**config.mk**
```make
export PLATFORM = asap7
export DESIGN_NAME = fetch_unit
export DESIGN_NICKNAME = d
export VERILOG_FILES = /design/src/rtl/core_pkg.sv /design/src/rtl/fetch_fifo.sv /design/src/rtl/fetch_unit.sv
export SDC_FILE = /design/constraint.sdc
export NUM_CORES = 1
export LEC_CHECK = 0
export ABC_CLOCK_PERIOD_IN_PS = 810
export BUFFER_PORTS_ARGS = -buffer_cell BUFx2_ASAP7_75t_R
export CORE_MARGIN = 0.5
export CORE_UTILIZATION = 29
export CORNER = BC
export DETAILED_ROUTE_END_ITERATION = 8
export PLACE_DENSITY = 0.52
export SETUP_SLACK_MARGIN = 10.0
export SLEW_MARGIN = 30
export SYNTH_ARGS = -nofsm -noshare
export SYNTH_HDL_FRONTEND = slang
export SYNTH_HIERARCHICAL = 1
export SYNTH_MINIMUM_KEEP_SIZE = 0
export SYNTH_SLANG_ARGS = --single-unit
```
**constraint.sdc**
```tcl
# times in ps, capacitances in fF
create_clock -name clk -period 810 [get_ports clk]
set_input_delay 121.5 -clock clk [delete_from_list [all_inputs] [get_ports clk]]
set_output_delay 121.5 -clock clk [all_outputs]
set_load 10 [all_outputs]
```
**src/rtl/core_pkg.sv**
```systemverilog
// core_pkg: shared types for the RV32 core front end.
// Provides xlen_t, fetch_state_e and NOP_INSTR; no ports.
package core_pkg;

  typedef logic [31:0] xlen_t;

  typedef enum logic [1:0] {
    BOOT,
    RUN,
    FAULT
  } fetch_state_e;

  localparam xlen_t NOP_INSTR = 32'h0000_0013;

endpackage

```
**src/rtl/fetch_fifo.sv**
```systemverilog
// fetch_fifo: synchronous FIFO with flush, full/empty and count.
// Ports: clk, rst_n, flush, push/wdata, pop/rdata, full, empty, count.
module fetch_fifo #(
  parameter int WIDTH = 64,
  parameter int DEPTH = 2
) (
  input  logic                     clk,
  input  logic                     rst_n,
  input  logic                     flush,
  input  logic                     push,
  input  logic [WIDTH-1:0]         wdata,
  input  logic                     pop,
  output logic [WIDTH-1:0]         rdata,
  output logic                     full,
  output logic                     empty,
  output logic [$clog2(DEPTH):0]   count
);

  localparam int AW = $clog2(DEPTH);
  localparam int CW = AW + 1;

  logic [WIDTH-1:0] mem [DEPTH];
  logic [AW-1:0]    wr_ptr;
  logic [AW-1:0]    rd_ptr;
  logic             do_push;
  logic             do_pop;

  assign full    = count == CW'(DEPTH);
  assign empty   = count == '0;
  assign do_pop  = pop && !empty;
  // A push into a full FIFO is legal when a pop frees the slot.
  assign do_push = push && (!full || do_pop);
  assign rdata   = mem[rd_ptr];

  always_ff @(posedge clk) begin
    if (!rst_n) begin
      wr_ptr <= '0;
      rd_ptr <= '0;
      count  <= '0;
      for (int i = 0; i < DEPTH; i++) begin
        mem[i] <= '0;
      end
    end else if (flush) begin
      wr_ptr <= '0;
      rd_ptr <= '0;
      count  <= '0;
    end else begin
      if (do_push) begin
        mem[wr_ptr] <= wdata;
        wr_ptr      <= wr_ptr + AW'(1);
      end
      if (do_pop) begin
        rd_ptr <= rd_ptr + AW'(1);
      end
      count <= count + CW'(do_push) - CW'(do_pop);
    end
  end

endmodule

```
**src/rtl/fetch_unit.sv**
```systemverilog
// fetch_unit: RV32 fetch stage; PC, imem request/response, instr buffer.
// Ports: clk, rst_n, imem_req_*, imem_rsp_*, redirect_*, instr_*; fetch_fault with FETCH_MISALIGN_EN.
module fetch_unit
  import core_pkg::*;
#(
  parameter xlen_t RESET_PC  = 32'h0000_0000,
  parameter int    BUF_DEPTH = 2
) (
  input  logic  clk,
  input  logic  rst_n,
  output logic  imem_req_valid,
  input  logic  imem_req_ready,
  output xlen_t imem_req_addr,
  input  logic  imem_rsp_valid,
  input  xlen_t imem_rsp_data,
  input  logic  redirect_valid,
  input  xlen_t redirect_pc,
  output logic  instr_valid,
  input  logic  instr_ready,
  output xlen_t instr,
  output xlen_t instr_pc
`ifdef FETCH_MISALIGN_EN
  ,
  output logic  fetch_fault
`endif
);

  localparam int CW = $clog2(BUF_DEPTH) + 1;
  typedef logic [CW-1:0] cnt_t;

  fetch_state_e state_q, state_d;
  xlen_t        pc_q;
  xlen_t        redir_pc;
  xlen_t        head_pc;
  cnt_t         outst_q, outst_d;
  cnt_t         drop_q;
  cnt_t         occ;
  cnt_t         pcq_cnt;
  logic [CW:0]  credit;
  logic [63:0]  head;
  logic         acc, rsp_live, push, pop, misalign;
  logic         dq_full, dq_empty, pcq_full, pcq_empty;
  logic         unused_ok;

`ifdef FETCH_MISALIGN_EN
  assign misalign    = redirect_pc[1:0] != 2'b00;
  assign redir_pc    = redirect_pc;
  assign fetch_fault = state_q == FAULT;
  assign unused_ok   = ^{dq_full, pcq_cnt};
`else
  assign misalign  = 1'b0;
  assign redir_pc  = {redirect_pc[31:2], 2'b00};
  assign unused_ok = ^{dq_full, pcq_cnt, redirect_pc[1:0]};
`endif

  assign pop    = instr_valid && instr_ready;
  assign credit = {1'b0, outst_q} + {1'b0, occ};

  // A slot popped this cycle is free for the word this request returns.
  assign imem_req_valid = (state_q == RUN) && !pcq_full &&
    (credit < (CW+1)'(BUF_DEPTH) + (CW+1)'(pop));
  assign imem_req_addr  = {pc_q[31:2], 2'b00};

  assign acc      = imem_req_valid && imem_req_ready;
  assign rsp_live = imem_rsp_valid && (drop_q == '0);
  assign push     = rsp_live && !redirect_valid && !pcq_empty;

  // Every outstanding request after a redirect is stale, whether or not
  // this cycle's response was already being dropped.
  assign outst_d = outst_q + cnt_t'(acc) - cnt_t'(imem_rsp_valid);

  fetch_fifo #(.WIDTH(32), .DEPTH(BUF_DEPTH)) u_pcq (
    .clk   (clk),
    .rst_n (rst_n),
    .flush (redirect_valid),
    .push  (acc && !redirect_valid),
    .wdata (imem_req_addr),
    .pop   (push),
    .rdata (head_pc),
    .full  (pcq_full),
    .empty (pcq_empty),
    .count (pcq_cnt)
  );

  fetch_fifo #(.WIDTH(64), .DEPTH(BUF_DEPTH)) u_buf (
    .clk   (clk),
    .rst_n (rst_n),
    .flush (redirect_valid),
    .push  (push),
    .wdata ({head_pc, imem_rsp_data}),
    .pop   (pop),
    .rdata (head),
    .full  (dq_full),
    .empty (dq_empty),
    .count (occ)
  );

  assign instr_valid = !dq_empty;
  assign instr_pc    = head[63:32];
  assign instr       = head[31:0];

  always_comb begin
    state_d = state_q;
    unique case (1'b1)
      redirect_valid && misalign:  state_d = FAULT;
      redirect_valid && !misalign: state_d = RUN;
      !redirect_valid && (state_q == BOOT): state_d = RUN;
      default: ;
    endcase
  end

  always_ff @(posedge clk) begin
    if (!rst_n) begin
      state_q <= BOOT;
      pc_q    <= RESET_PC;
      outst_q <= '0;
      drop_q  <= '0;
    end else begin
      state_q <= state_d;
      outst_q <= outst_d;
      if (redirect_valid) begin
        pc_q   <= redir_pc;
        drop_q <= outst_d;
      end else begin
        if (acc) begin
          pc_q <= pc_q + 32'd4;
        end
        if (imem_rsp_valid && (drop_q != '0)) begin
          drop_q <= drop_q - cnt_t'(1);
        end
      end
    end
  end

endmodule

```
# After elaboration in Yosys (flattened, before gate mapping)
# Memory sizes are Yosys's and may differ from the RTL's. A register that Yosys moved wholly into a read port is not among the register bits.
# Index checks and enable logic that the tools add are counted.
[word_totals]
reg_bits = 45
ram_bits = 188
inputBits = 70
word_cells = 86
mem_count = 2
[memory_table]
columns = ["name", "depth", "word_bits", "rd", "rd_ports_with_merged_regs", "write_ports", "line", "text"]
rows = [
  ["u_buf.mem", 2, 64, 1, 1, 2, "fetch_fifo.sv:22", "logic [WIDTH-1:0] mem [DEPTH];"],
  ["u_pcq.mem", 2, 30, 1, 1, 2, "fetch_fifo.sv:22", ""],
]
[classes]
n_addsub = 14
n_lt_le_gt_ge = 1
eq_ne = 2
muxes = 23
n_bitwise = 1
n_reduce_logical = 32
[op_table]
columns = ["cell", "count"]
rows = [
  ["$mux 32", 2],
  ["$mux 64", 1],
  ["$reduce_or 64->1", 1],
  ["$add 32x3->32 const B", 1],
  ["$mux 30", 1],
  ["$reduce_or 30->1", 1],
  ["$mux 1", 17],
  ["$logic_and 1x1->1", 14],
  ["$logic_not 2->1", 4],
  ["$add 2x1->2", 3],
  ["$reduce_bool 2->1", 3],
  ["$sub 2x1->2", 3],
  ["$logic_not 1->1", 5],
  ["$add 1x1->1 const B", 4],
  ["$eq 2x2->1 const B", 2],
  ["$mux 2", 2],
  ["$reduce_or 2->1", 2],
  ["$add 2x1->3 const A", 1],
  ["$add 2x2->3", 1],
  ["$lt 3x3->1", 1],
  ["$logic_or 1x1->1", 2],
  ["$sub 2x1->2 const B", 1],
  ["$not 1->1", 1],
]

# Longest topological paths before layout
# Gate-level depths: netlist of run 1.
[depth]
word_depth = 15
depth_mapped = 12
ltp_nobuf = 11

# Modules after synthesis
# Netlist of run 1, hierarchy kept.
[by_module_without_submodules]
columns = ["mod", "n_inst", "cells_per_inst", "area_each_um2", "seq_area_each_um2"]
rows = [
  ["fetch_fifo (u_buf)", 1, 872, 101.025, 38.783],
  ["fetch_fifo (u_pcq)", 1, 453, 52.182, 20.120],
  ["fetch_unit", 1, 294, 34.846, 10.206],
]

# Least setup slack after synthesis of run 1
# Ideal clock, no wire load.
[synth_path]
kind = "input port to output port"
start = "in instr_ready"
end = "out imem_req_valid"
t_arrival_ps = 242.0
path_slack_ps = 446.5
cell_stages = 5
path_cell_list = "AO32x1 -> AO32x1 -> BUFx2 -> BUFx2 -> AND2x2"
[synth_via]
elab_chain_cells = 4
[synth_lines]
columns = ["item", "line", "text"]
rows = [
  ["from (decl)", "fetch_unit.sv:19", "input logic instr_ready,"],
  ["$logic_and 1x1->1", "fetch_unit.sv:56", "assign pop = instr_valid && instr_ready;"],
  ["$add 2x1->3", "fetch_unit.sv:61", "(credit < (CW+1)'(BUF_DEPTH) + (CW+1)'(pop));"],
  ["$lt 3x3->1", "fetch_unit.sv:61", ""],
  ["$logic_and 1x1->1", "fetch_unit.sv:60", "assign imem_req_valid = (state_q == RUN) && !pcq_full &&"],
  ["to (decl)", "fetch_unit.sv:11", "output logic imem_req_valid,"],
]
# No other way between the ends.

==> results of run 1 <==
==> worst max-delay path by stage <==
stage	startpoint	endpoint	slack, ps	depth (start not counted)
after global routing	redirect_valid	u_pcq/mem[0][29]$_SDFFCE_PN0P_	251	8
after CTS	redirect_valid	u_pcq/mem[0][21]$_SDFFCE_PN0P_	275	8
after floorplan	instr_ready	imem_req_valid	447	5
after global placement	redirect_valid	u_pcq/mem[0][0]$_SDFFCE_PN0P_	202	8
after detailed placement	redirect_valid	u_pcq/mem[0][0]$_SDFFCE_PN0P_	202	8
final	redirect_valid	u_pcq/mem[0][29]$_SDFFCE_PN0P_	268	8
==> state kept, by name, summed over array words and instances (netlist names), named ones only <==
name / cells
drop_q: 2
u_pcq/rd_ptr: 1
u_pcq/wr_ptr: 1
pc_q: 30
u_pcq/mem: 64
u_buf/rd_ptr: 1
u_pcq/count: 2
u_buf/mem: 128
u_buf/wr_ptr: 1
u_buf/count: 2
state_q: 1
outst_q: 2
==> final cells by class <==
| cell class | instances | area, µm² |
|---|---|---|
| Clock inverter | 3 | 0.365 |
| Tie cell | 6 | 0.262 |
| Fill cell | 3095 | 437 |
| Inverter | 250 | 11.0 |
| Multi-Input combinational cell | 1006 | 96.7 |
| Timing Repair Buffer | 183 | 17.3 |
| Sequential cell | 237 | 69.2 |
| Clock buffer | 25 | 5.89 |
| Tap cell | 236 | 6.88 |
==> per-layer routing <==
metal  routed length [µm]  track usage [%]  up-vias
M1                      -                -     5353
M6                      0                0        0
M3                   1900             13.7      531
M4                    270             1.61      101
M2                   1940             18.0     6900
M5                     89             1.04        0
M7                      0                0        -
==> worst reg2reg max path, stage delays in order, from the launching register on <==
cell and delay, ps:
DFFHQNx1_ASAP7_75t_R 52, AND2x2_ASAP7_75t_R 23, INVx1_ASAP7_75t_R 11, AO32x1_ASAP7_75t_R 29, AO32x1_ASAP7_75t_R 56, NAND2x1_ASAP7_75t_R 33, INVx2_ASAP7_75t_R 25, OA31x2_ASAP7_75t_R 82
NAND2x1_ASAP7_75t_R 151, AO21x2_ASAP7_75t_R 33
==> cell usage in the layout, fill, tap and decap left out, drive strengths merged <==
master,n
AND2,207
OR3,21
OR2,7
OAI22,1
XNOR2,15
OA211,7
AO31,1
AOI211,3
NOR2,19
AO32,8
XOR2,4
AND3,223
OA21,114
AO21,212
INV,253
BUF,208
AOI21,2
DFFHQN,237
AND4,7
NAND2,114
OR5,3
AND5,3
AOI22,1
NOR3,4
TIELO,6
OAI21,8
OR4,5
OA31,3
AO22,14
==> where the power goes <==
part | internal (mW) | switching (mW)
registers | 0.448 | 0.00689
clock network | 0.201 | 0.174
logic | 0.0303 | 0.0520
==> per-stage QoR <==
stage | hold WS (ps) | power (mW) | utilization, % | cells
floorplan | 52.3 | 0.533 | - | 1623
global placement | 54.0 | 0.549 | 30.5 | 1901
detailed placement | 55.1 | 0.549 | 30.6 | 1903
CTS | 54.0 | 0.917 | 31.5 | 1931
global route | 54.8 | 0.936 | 32.2 | 1946
finish | 54.6 | 0.913 | 32.2 | 1946
==> results.md, run 1 <==
Logic synthesis:
- A synthesized cell averages roughly 0.12 µm².
- After synthesis the cells add up to between 150 and 200 µm².
- The number of synthesis warnings is 34.
- The instance count of the mapped netlist is 1618.

Timing:
- Setup repair after global routing left no endpoint under its margin.
- The final count of hold timing violations is 0.
- Timing would allow up to 1.85 GHz.
- Setup violations remaining at the end of the flow were counted as 0.
- The worst path in the final design needs a cycle of 542 ps, including I/O delays and setup.
- Summed over all failing endpoints, the final setup total negative slack is 0 ps.
- The count of final max-slew check failures is 0.
- At the pin with the least slew margin, the transition time is 209 ps.
- The final critical path takes up 66.9% of the cycle.
- Between clock sinks in the finished design, the worst skew comes to 5.44 ps.
- Across all setup checks in the final design, the least slack found is 268 ps.
- The worst slew slack as a fraction of its limit is 34.6%.

Floorplanning:
- The die footprint is around 700 µm².
- The y dimension of the die is 26.5 µm.
- The number of standard-cell rows in the floorplan is 94.
- In this run the horizontal extent of the chip is 26.5 µm.
- The core area is 644 µm².
- 168 I/O pins were placed.
- Once the floorplan was initialized, standard cells occupied between 20% and 30% of the core.

Clock tree:
- The number of hold buffers added after CTS was 0.
- In this run the number of H-tree levels came out at 1.
- The total clock buffers created by CTS is 16.
- The maximum count of clock buffers along a single path is 3.
- Clock latency on the worst-skew pair, taken at its later pin, is 65 ps.
- The number of setup buffers added after CTS is 0.
- TritonCTS built the clock tree.
- The clock drives 237 sinks.
- The clock slew at the register clock pins of the worst setup and hold paths is roughly 12 ps.
- The post-cts resize count is 0.
- The tree is rooted in a BUFx8_ASAP7_75t_R.

Route:
- Dividing the detail-routed wire length by the instance count gives 2.16 µm.
- The number of remaining DRC errors is 0.
- The first routing iteration left between 150 and 200 violations.
- The routed layout has about 13000 vias.
- The number of antenna-violating nets in the routed design is 0.
- The post-detailed-routing wire length is around 4200 µm.
- The detailed-route vias per instance is 6.62.
- The detailed-router iteration count before antenna repair is 4.

Worst setup path:
- On the worst path, the slowest cell contributes a delay of between 100 and 150 ps.
- STA puts the critical path data arrival time at 596 ps.
- Along the worst path, the maximum fanout reaches 67.
- Across all register-to-register paths, the minimum setup slack is between 300 and 400 ps.
- The buffering stage count on the worst path with inverters included is 3.
- The worst setup path is launched from an input port.
- The cell family contributing the most delay on the critical path is simple AND/OR/NAND/NOR gates.
- The most common cell type on the critical path is NAND2x1_ASAP7_75t_R.
- The endpoint identified for the worst register-to-register timing path is u_pcq/mem[0][31]$_SDFFCE_PN0P_.
- The type of destination of the critical path is a register.
- The depth of the worst register-to-register path is 9.
- For this design, the slowest cell found on the critical path is NAND2x1_ASAP7_75t_R.
- Walking the worst path, the cells encountered are BUFx2 > INVx1 > AND3x1 > NAND2x1 > INVx2 > OA31x2 > NAND2x1 > AO21x2.
- The startpoint identified for the worst register-to-register timing path is u_buf/count[0]$_SDFF_PP0_.
- The path type of the worst setup path is in -> reg.
- The required time reported for the critical path endpoint is between 800 and 900 ps.

Power and ir drop:
- Power spread over the standard cell area amounts to 4400 nW/µm².
- The leakage power is ~150 nW.
- The worst voltage drop across the vdd grid is around 0.0017 V.

Finish:
- The finished cells cover approximately 210 µm².
- The final layout contains 1770 nets.
- The synthesis-to-finish area growth is 10.4%.
- Of the cells placed in the final design, the portion with a size suffix greater than 1 is 43.5%.
- The repair_antennas step left the layout with diodes totalling 0.

Global route:
- The via count of the first global-routing pass came to 11700.
- The aggregate global routing overflow is 0.
- Entering global routing, the biggest net connects 140 pins.
- In the global route stage, overall resource usage came out at a little over 7%.
- The global-route wire length before repair is between 6000 and 7000 µm.

Hold path:
- In this run the most critical hold path is launched from u_buf/count[0]$_SDFF_PP0_.
- In this run the worst hold path is classified as reg -> reg.
- The worst hold path was traced through 2 stages.
- The hold path endpoint is u_buf/count[1]$_SDFF_PP0_.

Run status:
- The run finished with clean final reports.

Flow run:
- The max-capacitance violation count is 0.

Placed design:
- The instance area at placement is 197 µm².
- The total of buffers placed on input and output ports is 163.
- Routability-driven placement finished with a final weighted congestion of approximately 0.52.
- After legalization and detailed placement, the total HPWL measured roughly 2600 µm.
- The worst setup timing slack at the placement stage is 202 ps.
Note: power is estimated with default switching activity, not from simulation.
==> run 2: changes to the inputs <==
Settings changed: ABC_AREA from default to 1, ABC_CLOCK_PERIOD_IN_PS 810 to 495, PLACE_DENSITY 0.52 to 0.54.
Clock period 810 ps to 495 ps, I/O delays scaled along.
==> results.md, run 2 <==
Route:
- The post-detailed-routing wire length is ~3200 µm.
- Across all layers, the routed design uses 10100 vias.
- The initial detailed-routing violation count is 128.
- The detailed-router iteration count before antenna repair is 3.
- The detailed-route vias per instance is roughly 6.6.
- The number of antenna-violating nets in the routed design is 0.
- For this run, design rule violations remaining after detail routing come to 0.
- The wire length per cell is 2.13 µm.

Power and ir drop:
- The worst-case IR drop observed on VDD is 0.00269 V.
- Power comes to 1.47 mW.
- For this design the ratio of total power to cell area is roughly 8100 nW/µm².
- For this design the static power due to leakage is 103 nW.

Flow run:
- The tool flagged a number of max-cap violations equal to 0.

Finish:
- The register with the most flip-flops in the layout has 128 of them.
- Fill cells in the final layout number 2593.
- The library cell used most frequently in the layout, excluding fill and tap cells, is INVx1_ASAP7_75t_R.
- The largest register by flop count is u_buf/mem.
- The antenna diode instance count is 0.
- In the layout the commonest cells are 252 x INVx1_ASAP7_75t_R, 235 x DFFHQNx1_ASAP7_75t_R, 192 x OAI22x1_ASAP7_75t_R, 164 x BUFx2_ASAP7_75t_R, 127 x NOR2x1_ASAP7_75t_R.
- The share of post-route cells with drive strength above 1 is 21.5%.
- The net count of the finished layout is 1410.
- In the final layout, the registers with the most flip-flops are u_buf/mem: 128 flops, u_pcq/mem: 64 flops, pc_q: 30 flops.
- The synthesis-to-finish area growth is 10.1%.

Floorplanning:
- For this configuration, the core starts out at a cell density of 29.4%.
- The core area is 557 µm².
- In this run the horizontal extent of the chip is 24.7 µm.
- In this run the core area contains just under 90 standard-cell rows.
- The y dimension of the die is 24.7 µm.
- The die footprint is 612 µm².
- In this run the count of I/O pins placed on the die edge is about 170.

Timing:
- For the finished layout, the period the worst path requires is 391 ps.
- Measured against its own limit, the worst slew margin works out to 48.5%.
- The maximum operating frequency is 2.56 GHz.
- Setup repair after global routing left no endpoint under its margin.
- In the finished design, the share of the clock period the worst path needs comes to 78.9%.
- The worst path meets setup with approximately 100 ps of slack.
- Setup violations remaining at the end of the flow were counted as 0.
- The count of final max-slew check failures was 0.
- At the pin with the least slew margin, the transition time is ~160 ps.
- The final count of hold timing violations was 0.
- The post-route clock skew is 7.05 ps.
- Summed over all failing endpoints, the final setup total negative slack is 0 ps.

Clock tree:
- After clock tree synthesis, the repair step resized 0 gates.
- The clock slew at the register clock pins of the worst setup and hold paths is 16 ps.
- CTS built an H-tree with a depth of 1.
- The total clock buffers created by CTS is 15.
- TritonCTS built the clock tree.
- The root buffer cell chosen for the clock tree is BUFx8_ASAP7_75t_R.
- The maximum count of clock buffers along a single path is 3.
- The tree built by TritonCTS fans out to 237 sinks.
- The number of buffers inserted by post-CTS setup repair is 0.
- Hold repair after CTS inserted 0 buffers.
- The later pin in the worst-skew pair is clocked with a latency of 66 ps.

Worst setup path:
- At the worst endpoint, the required time is 545 ps.
- The type of destination of the critical path is a register.
- The path type of the worst setup path is reg -> reg.
- The worst-path maximum fanout is 32.
- The setup slack of the worst register-to-register path is 104 ps.
- The endpoint arrival time on the critical path is 441 ps.
- The worst setup path is launched from a register.

Logic synthesis:
- The most repeated cell in the gate-level netlist after synthesis is INVx1_ASAP7_75t_R.
- The biggest area contributor in the post-synthesis netlist is DFFHQNx1_ASAP7_75t_R.
- The cell area after synthesis is 164 µm².
- The post-synthesis async set-or-reset flop share is 0%.
- The count of unique library cells instantiated by Yosys is 37.
- The synthesized flop and latch total is 237.
- Ranked by total cell area, the synthesized netlist is headed by DFFHQNx1_ASAP7_75t_R 42%, OAI22x1_ASAP7_75t_R 17%, NOR2x1_ASAP7_75t_R 6.8%.
- Synthesis handed over a netlist of 1220 instances.
- The number of synthesis warnings is 34.
- In the synthesized netlist the dominant register cell turns out to be DFFHQNx1_ASAP7_75t_R.
- The share of the Yosys chip area taken by registers is 42.3%.
- By count the netlist is led by 252 x INVx1_ASAP7_75t_R, 237 x DFFHQNx1_ASAP7_75t_R, 192 x OAI22x1_ASAP7_75t_R, 127 x NOR2x1_ASAP7_75t_R, 107 x AO21x1_ASAP7_75t_R.
- A synthesized cell averages 0.134 µm².
- The synthesized design devotes to its leading area cell type about 42% of total area.

Placed design:
- Detailed placement ended at an HPWL of 2260 µm.
- The worst setup timing slack at the placement stage is 97.9 ps.
- The final weighted congestion in routability-driven placement is 0.521.
- During placement, the flow inserted port buffers numbering 163.

Global route:
- The total overflow left after global routing is 0.
- For this run, the total global-route usage over all layers was measured as 6.38%.
- The first global-routing pass estimated ~5000 µm of wire.
- The pin count of the biggest net entering global routing is 66.
- Global routing consumed, on the M4 layer, 1.84% of the routing resources.
- The via count of the first global-routing pass is a little under 10000.
- In the global route stage, M3 resource usage came out at 12.4%.
- For this run, global-route usage on M2 was measured as 15.7%.
- The global routing stage identified its most utilized layer as M2.

Run status:
- The flow ran to the end, and the final reports show no timing, DRC or antenna violations.

Hold path:
- The class of the tightest hold or removal check is in -> reg.
[run 2: cell count changes in the layout (fill, tap and decap cells not counted), sizes merged, moves of 13 or more]
| cell | change |
|---|---|
| OR3 | -21 |
| OAI22 | +191 |
| AND2 | -193 |
| OA21 | -82 |
| AOI22 | +13 |
| NAND2 | -74 |
| AOI21 | +27 |
| NOR2 | +112 |
| AND3 | -208 |
| OAI21 | +14 |
| AO21 | -105 |
| XNOR2 | -14 |
| INV | +13 |
[run 2: path summary, 6_finish.rpt]
check / start / endpoint / depth (start not counted)
setup / recovery: u_buf/count[1]$_SDFF_PP0_ / u_pcq/mem[1][3]$_SDFFCE_PN0P_ / 13
hold / removal: redirect_pc[29] / pc_q[29]$_SDFFE_PN0P_ / 3
setup reg to reg: u_buf/count[1]$_SDFF_PP0_ / u_pcq/mem[1][3]$_SDFFCE_PN0P_ / 13
hold reg to reg: u_pcq/mem[0][29]$_SDFFCE_PN0P_ / u_pcq/mem[0][29]$_SDFFCE_PN0P_ / 1
[run 2: where the power goes]
group          total [mW]  switching (mW)  internal [mW]
sequential          0.742         0.00870          0.733
combinational       0.149           0.103         0.0462
clock               0.576           0.271          0.305
total                1.47           0.383           1.08
[run 2: cells by family (layout without fill, tap and decap cells)]
group,Yosys count,in the layout,synth area share (%)
xor+xnor,12,12,1.18
flops,237,237,42.3
simple gates,231,231,14.0
buf+inv,336,462,12.3
other cells,1,4,0.0267
compound gates,403,403,30.3
[run 2: final cells by class]
class / count / area [µm²] / area share [%]
Inverter: 260 / 11.6 / 6.47
Tie cell: 4 / 0.175 / 0.0972
Multi-Input combinational cell: 646 / 74.4 / 41.3
Tap cell: 174 / 5.07 / 2.82
Clock buffer: 20 / 5.26 / 2.92
Sequential cell: 237 / 69.2 / 38.4
Clock inverter: 6 / 0.569 / 0.316
Timing Repair Buffer: 176 / 13.8 / 7.65
[run 2: worst max-delay path, cell delays in order, from the launching register on]
cell,delay [ps]
DFFHQNx1_ASAP7_75t_R,49
INVx1_ASAP7_75t_R,24
INVx1_ASAP7_75t_R,11
NAND2x1_ASAP7_75t_R,20
AOI21x1_ASAP7_75t_R,22
NAND3x2_ASAP7_75t_R,31
INVx4_ASAP7_75t_R,14
NAND2x2_ASAP7_75t_R,31
INVx5_ASAP7_75t_R,21
INVx1_ASAP7_75t_R,19
AOI21x1_ASAP7_75t_R,23
NAND2x2_ASAP7_75t_R,20
NAND2x2_ASAP7_75t_R,51
OAI22x1_ASAP7_75t_R,20
[run 2: layer usage]
metal	vias up	part of all wire, %	wire length, µm
M1	4237	-	-
M2	5475	46	1490
M3	304	45	1470
M4	84	6.3	205
M5	0	2.5	80
M6	0	0	0
M7	-	0	0
[run 2: stage by stage]
stage	instance area [µm²]	utilization (%)	instances	hold WS [ps]
6_report	180	32.3	1523	22.8
4_1_cts	179	32.2	1521	18.2
3_5_place_dp	174	31.2	1495	34.4
3_3_place_gp	174	31.2	1495	34.0
2_1_floorplan	164	-	1223	33.4
5_1_grt	180	32.3	1523	18.3
==> run 3: changes to the inputs <==
Settings changed: ABC_CLOCK_PERIOD_IN_PS 495 to 365, PLACE_DENSITY 0.54 to 0.53.
Clock period 495 ps to 365 ps, I/O delays scaled along.
==> results.md, run 3 (same netlist as run 2, synthesis figures left out) <==
Placed design:
- The total of buffers placed on input and output ports is between 150 and 200.
- The final weighted congestion in routability-driven placement is 0.532.
- Prior to clock tree synthesis, the placed netlist has a worst setup slack of 32.6 ps.
- The HPWL after detailed placement is roughly 2300 µm.

Timing:
- The minimum period implied by the final worst setup slack is 330 ps.
- For the pin with the worst max-slew slack, the measured transition is 183 ps.
- The post-route clock skew is 6.52 ps.
- The count of final max-slew check failures was 0.
- Setup repair after global routing left no endpoint under its margin.
- Adding up every negative setup slack in the final design gives 0 ps.
- In the post-route analysis, the smallest setup slack over all paths is 35.2 ps.
- The fraction of the cycle the final worst path needs is 90.3%.
- The final count of hold timing violations is 0.
- Headroom to the max-slew limit came out at 42.9%.
- Setup violations remaining at the end of the flow were counted as 0.
- For this run, the top clock speed supported by timing is 3.03 GHz.

Power and ir drop:
- The leakage power is 105 nW.
- Across the VDD grid, the largest voltage drop is 0.00392 V.
- For this design the ratio of total power to cell area is 11200 nW/µm².
- The design draws 2.04 mW.

Global route:
- After global routing the overflow that remains totals 0.
- The via count of the first global-routing pass is about 9800.
- The first global-routing pass estimated 5160 µm of wire.
- Entering global routing, the biggest net connects 65 pins.
- The all-layer global routing usage is 6.48%.

Floorplanning:
- The initial utilization of the core area, before any placement, comes to 29.4%.
- The I/O pin count is 168.
- The horizontal die dimension is 24.7 µm.
- The die footprint is 612 µm².
- The core region is approximately 560 µm².
- The die is 24.7 µm tall.
- After floorplanning, the core was divided into 87 placement rows.

Worst setup path:
- STA classifies the critical path endpoint as a register.
- The setup slack of the worst register-to-register path is 35 ps.
- The critical path contains buffers and inverters numbering 6 combined.
- The slowest cell on the critical path is BUFx3_ASAP7_75t_R.
- Of all nets on the critical path, the largest fanout is 32.
- The path type of the worst setup path is reg -> reg.
- Traced cell by cell, the critical path runs through INVx1 > INVx1 > NAND2x1 > AOI21x1 > NAND3x2 > INVx4 > NAND2x2 > INVx5 > INVx1 > AOI21x1 > NAND2x2 > BUFx3 > OAI22x1.
- The most common cell type on the critical path is INVx1_ASAP7_75t_R.
- At the worst endpoint, the required time is 425 ps.
- The worst register-to-register path ends at u_pcq/mem[1][2]$_SDFFCE_PN0P_.
- The worst reg2reg path startpoint is u_buf/count[1]$_SDFF_PP0_.
- The critical path startpoint is u_buf/count[1]$_SDFF_PP0_.
- The worst setup path is launched from a register.
- The endpoint arrival time on the critical path is 390 ps.
- The number of gates on the worst path with buffers counted is 13.
- The kind of cell adding the most delay to the critical path is buffers and inverters.
- The depth of the worst register-to-register path is 13.
- The capture point of the critical path is u_pcq/mem[1][2]$_SDFFCE_PN0P_.
- On the worst path, the slowest cell contributes a delay of 54 ps.

Route:
- Dividing the detail-routed wire length by the instance count gives between 2 and 2.5 µm.
- The post-detailed-routing wire length is approximately 3300 µm.
- The number of remaining DRC errors is 0.
- In the routed layout, each cell is associated on average with a via count of 6.59.
- The initial detailed-routing violation count is 165.
- The via count is 10200.
- The number of antenna-violating nets in the routed design is 0.
- For this run, the detailed router's first-pass iteration total came to 2.

Clock tree:
- For the worst-skew pair, the clock arrives at the later sink with an insertion delay of ~66 ps.
- The total clock sinks is ~240.
- The total clock buffers created by CTS is 15.
- After clock tree synthesis, the clock-pin slew on the worst setup and hold paths is about 15 ps.
- The clock passes through at most 3 buffers.
- The post-cts resize count is 0.
- TritonCTS built the clock tree.
- The CTS H-tree depth is 1.
- The clock root buffer master is BUFx8_ASAP7_75t_R.

Finish:
- The share of post-route cells with drive strength above 1 is 22.8%.
- The register with the most flip-flops in the layout has between 100 and 150 of them.
- The commonest non-fill, non-tap cell in the layout is INVx1_ASAP7_75t_R.
- In the layout the commonest cells are 252 x INVx1_ASAP7_75t_R, 235 x DFFHQNx1_ASAP7_75t_R, 192 x OAI22x1_ASAP7_75t_R, 173 x BUFx2_ASAP7_75t_R, 127 x NOR2x1_ASAP7_75t_R.
- The net count of the finished layout is 1432.
- In the final layout, the registers with the most flip-flops are u_buf/mem: 128 flops, u_pcq/mem: 64 flops, pc_q: 30 flops.
- The antenna diode instance count is 0.
- The final design utilization is 32.7%.
- The largest register by flop count is u_buf/mem.
- The synthesis-to-finish area growth is 11.5%.

Hold path:
- The class of the tightest hold or removal check is in -> reg.

Flow run:
- The max-capacitance violation count is 0.

Run status:
- The run finished with clean final reports.
## run 3: layer usage
layer,up-vias,wire length (µm),track usage (%),part of all wire [%]
M1,4281,-,-,-
M2,5459,1470,15.8,45
M3,350,1490,12.5,45
M4,90,242,2.11,7.4
M5,0,71,1.19,2.2
M6,0,0,0,0
M7,-,0,0,0
## run 3: worst register-to-register path: cells and delay by family, from the launching register on
| family | cells | stage delay (ps) |
|---|---|---|
| and+or+nand+nor | 4 | 73 |
| DFF | 1 | 48 |
| buffers and inverters | 6 | 135 |
| AOI/OAI and AO/OA | 3 | 68 |
## run 3: metrics by stage
| step | hold WS (ps) | area [µm²] | instances |
|---|---|---|---|
| floorplan | 33.4 | 164 | 1223 |
| global placement | 34.1 | 175 | 1509 |
| detailed placement | 34.4 | 175 | 1509 |
| CTS | 0.504 | 182 | 1539 |
| global route | 0.249 | 182 | 1545 |
| finish | 3.52 | 182 | 1545 |
## run 3: cell type report
type / count / area (µm²)
tap: 174 / 5.07
sequential: 237 / 69.2
multi-input combinational: 646 / 74.4
tie: 4 / 0.175
clock inverter: 5 / 0.714
clock buffer: 21 / 5.79
fill: 2631 / 375
inverter: 260 / 11.6
timing repair buffer: 198 / 15.4
## run 3: power by group
part           switching (mW)  total [mW]  leakage, nW  internal [mW]
logic                   0.141       0.208         59.5         0.0666
clock network           0.373       0.828         6.13          0.456
registers              0.0118        1.01         39.1          0.994
## run 3: how the worst min path moves through the flow
stage                                         startpoint                        endpoint  cells after the start
after global placement     u_buf/mem[0][6]$_SDFFCE_PN0P_   u_buf/mem[0][6]$_SDFFCE_PN0P_                      1
after CTS                                redirect_pc[23]           pc_q[23]$_SDFFE_PN0P_                      3
after global routing                     redirect_pc[13]           pc_q[13]$_SDFFE_PN0P_                      3
after floorplan            u_pcq/mem[0][0]$_SDFFCE_PN0P_   u_pcq/mem[0][0]$_SDFFCE_PN0P_                      1
final                                    redirect_pc[13]           pc_q[13]$_SDFFE_PN0P_                      3
after detailed placement  u_buf/mem[0][28]$_SDFFCE_PN0P_  u_buf/mem[0][28]$_SDFFCE_PN0P_                      1
## run 3: timing repair
item                                    in CTS  in global routing
endpoints found under the setup margin       0                  4
hold endpoints to repair                     4                  7
setup buffers                                0                  1
hold buffers                                 4                  5
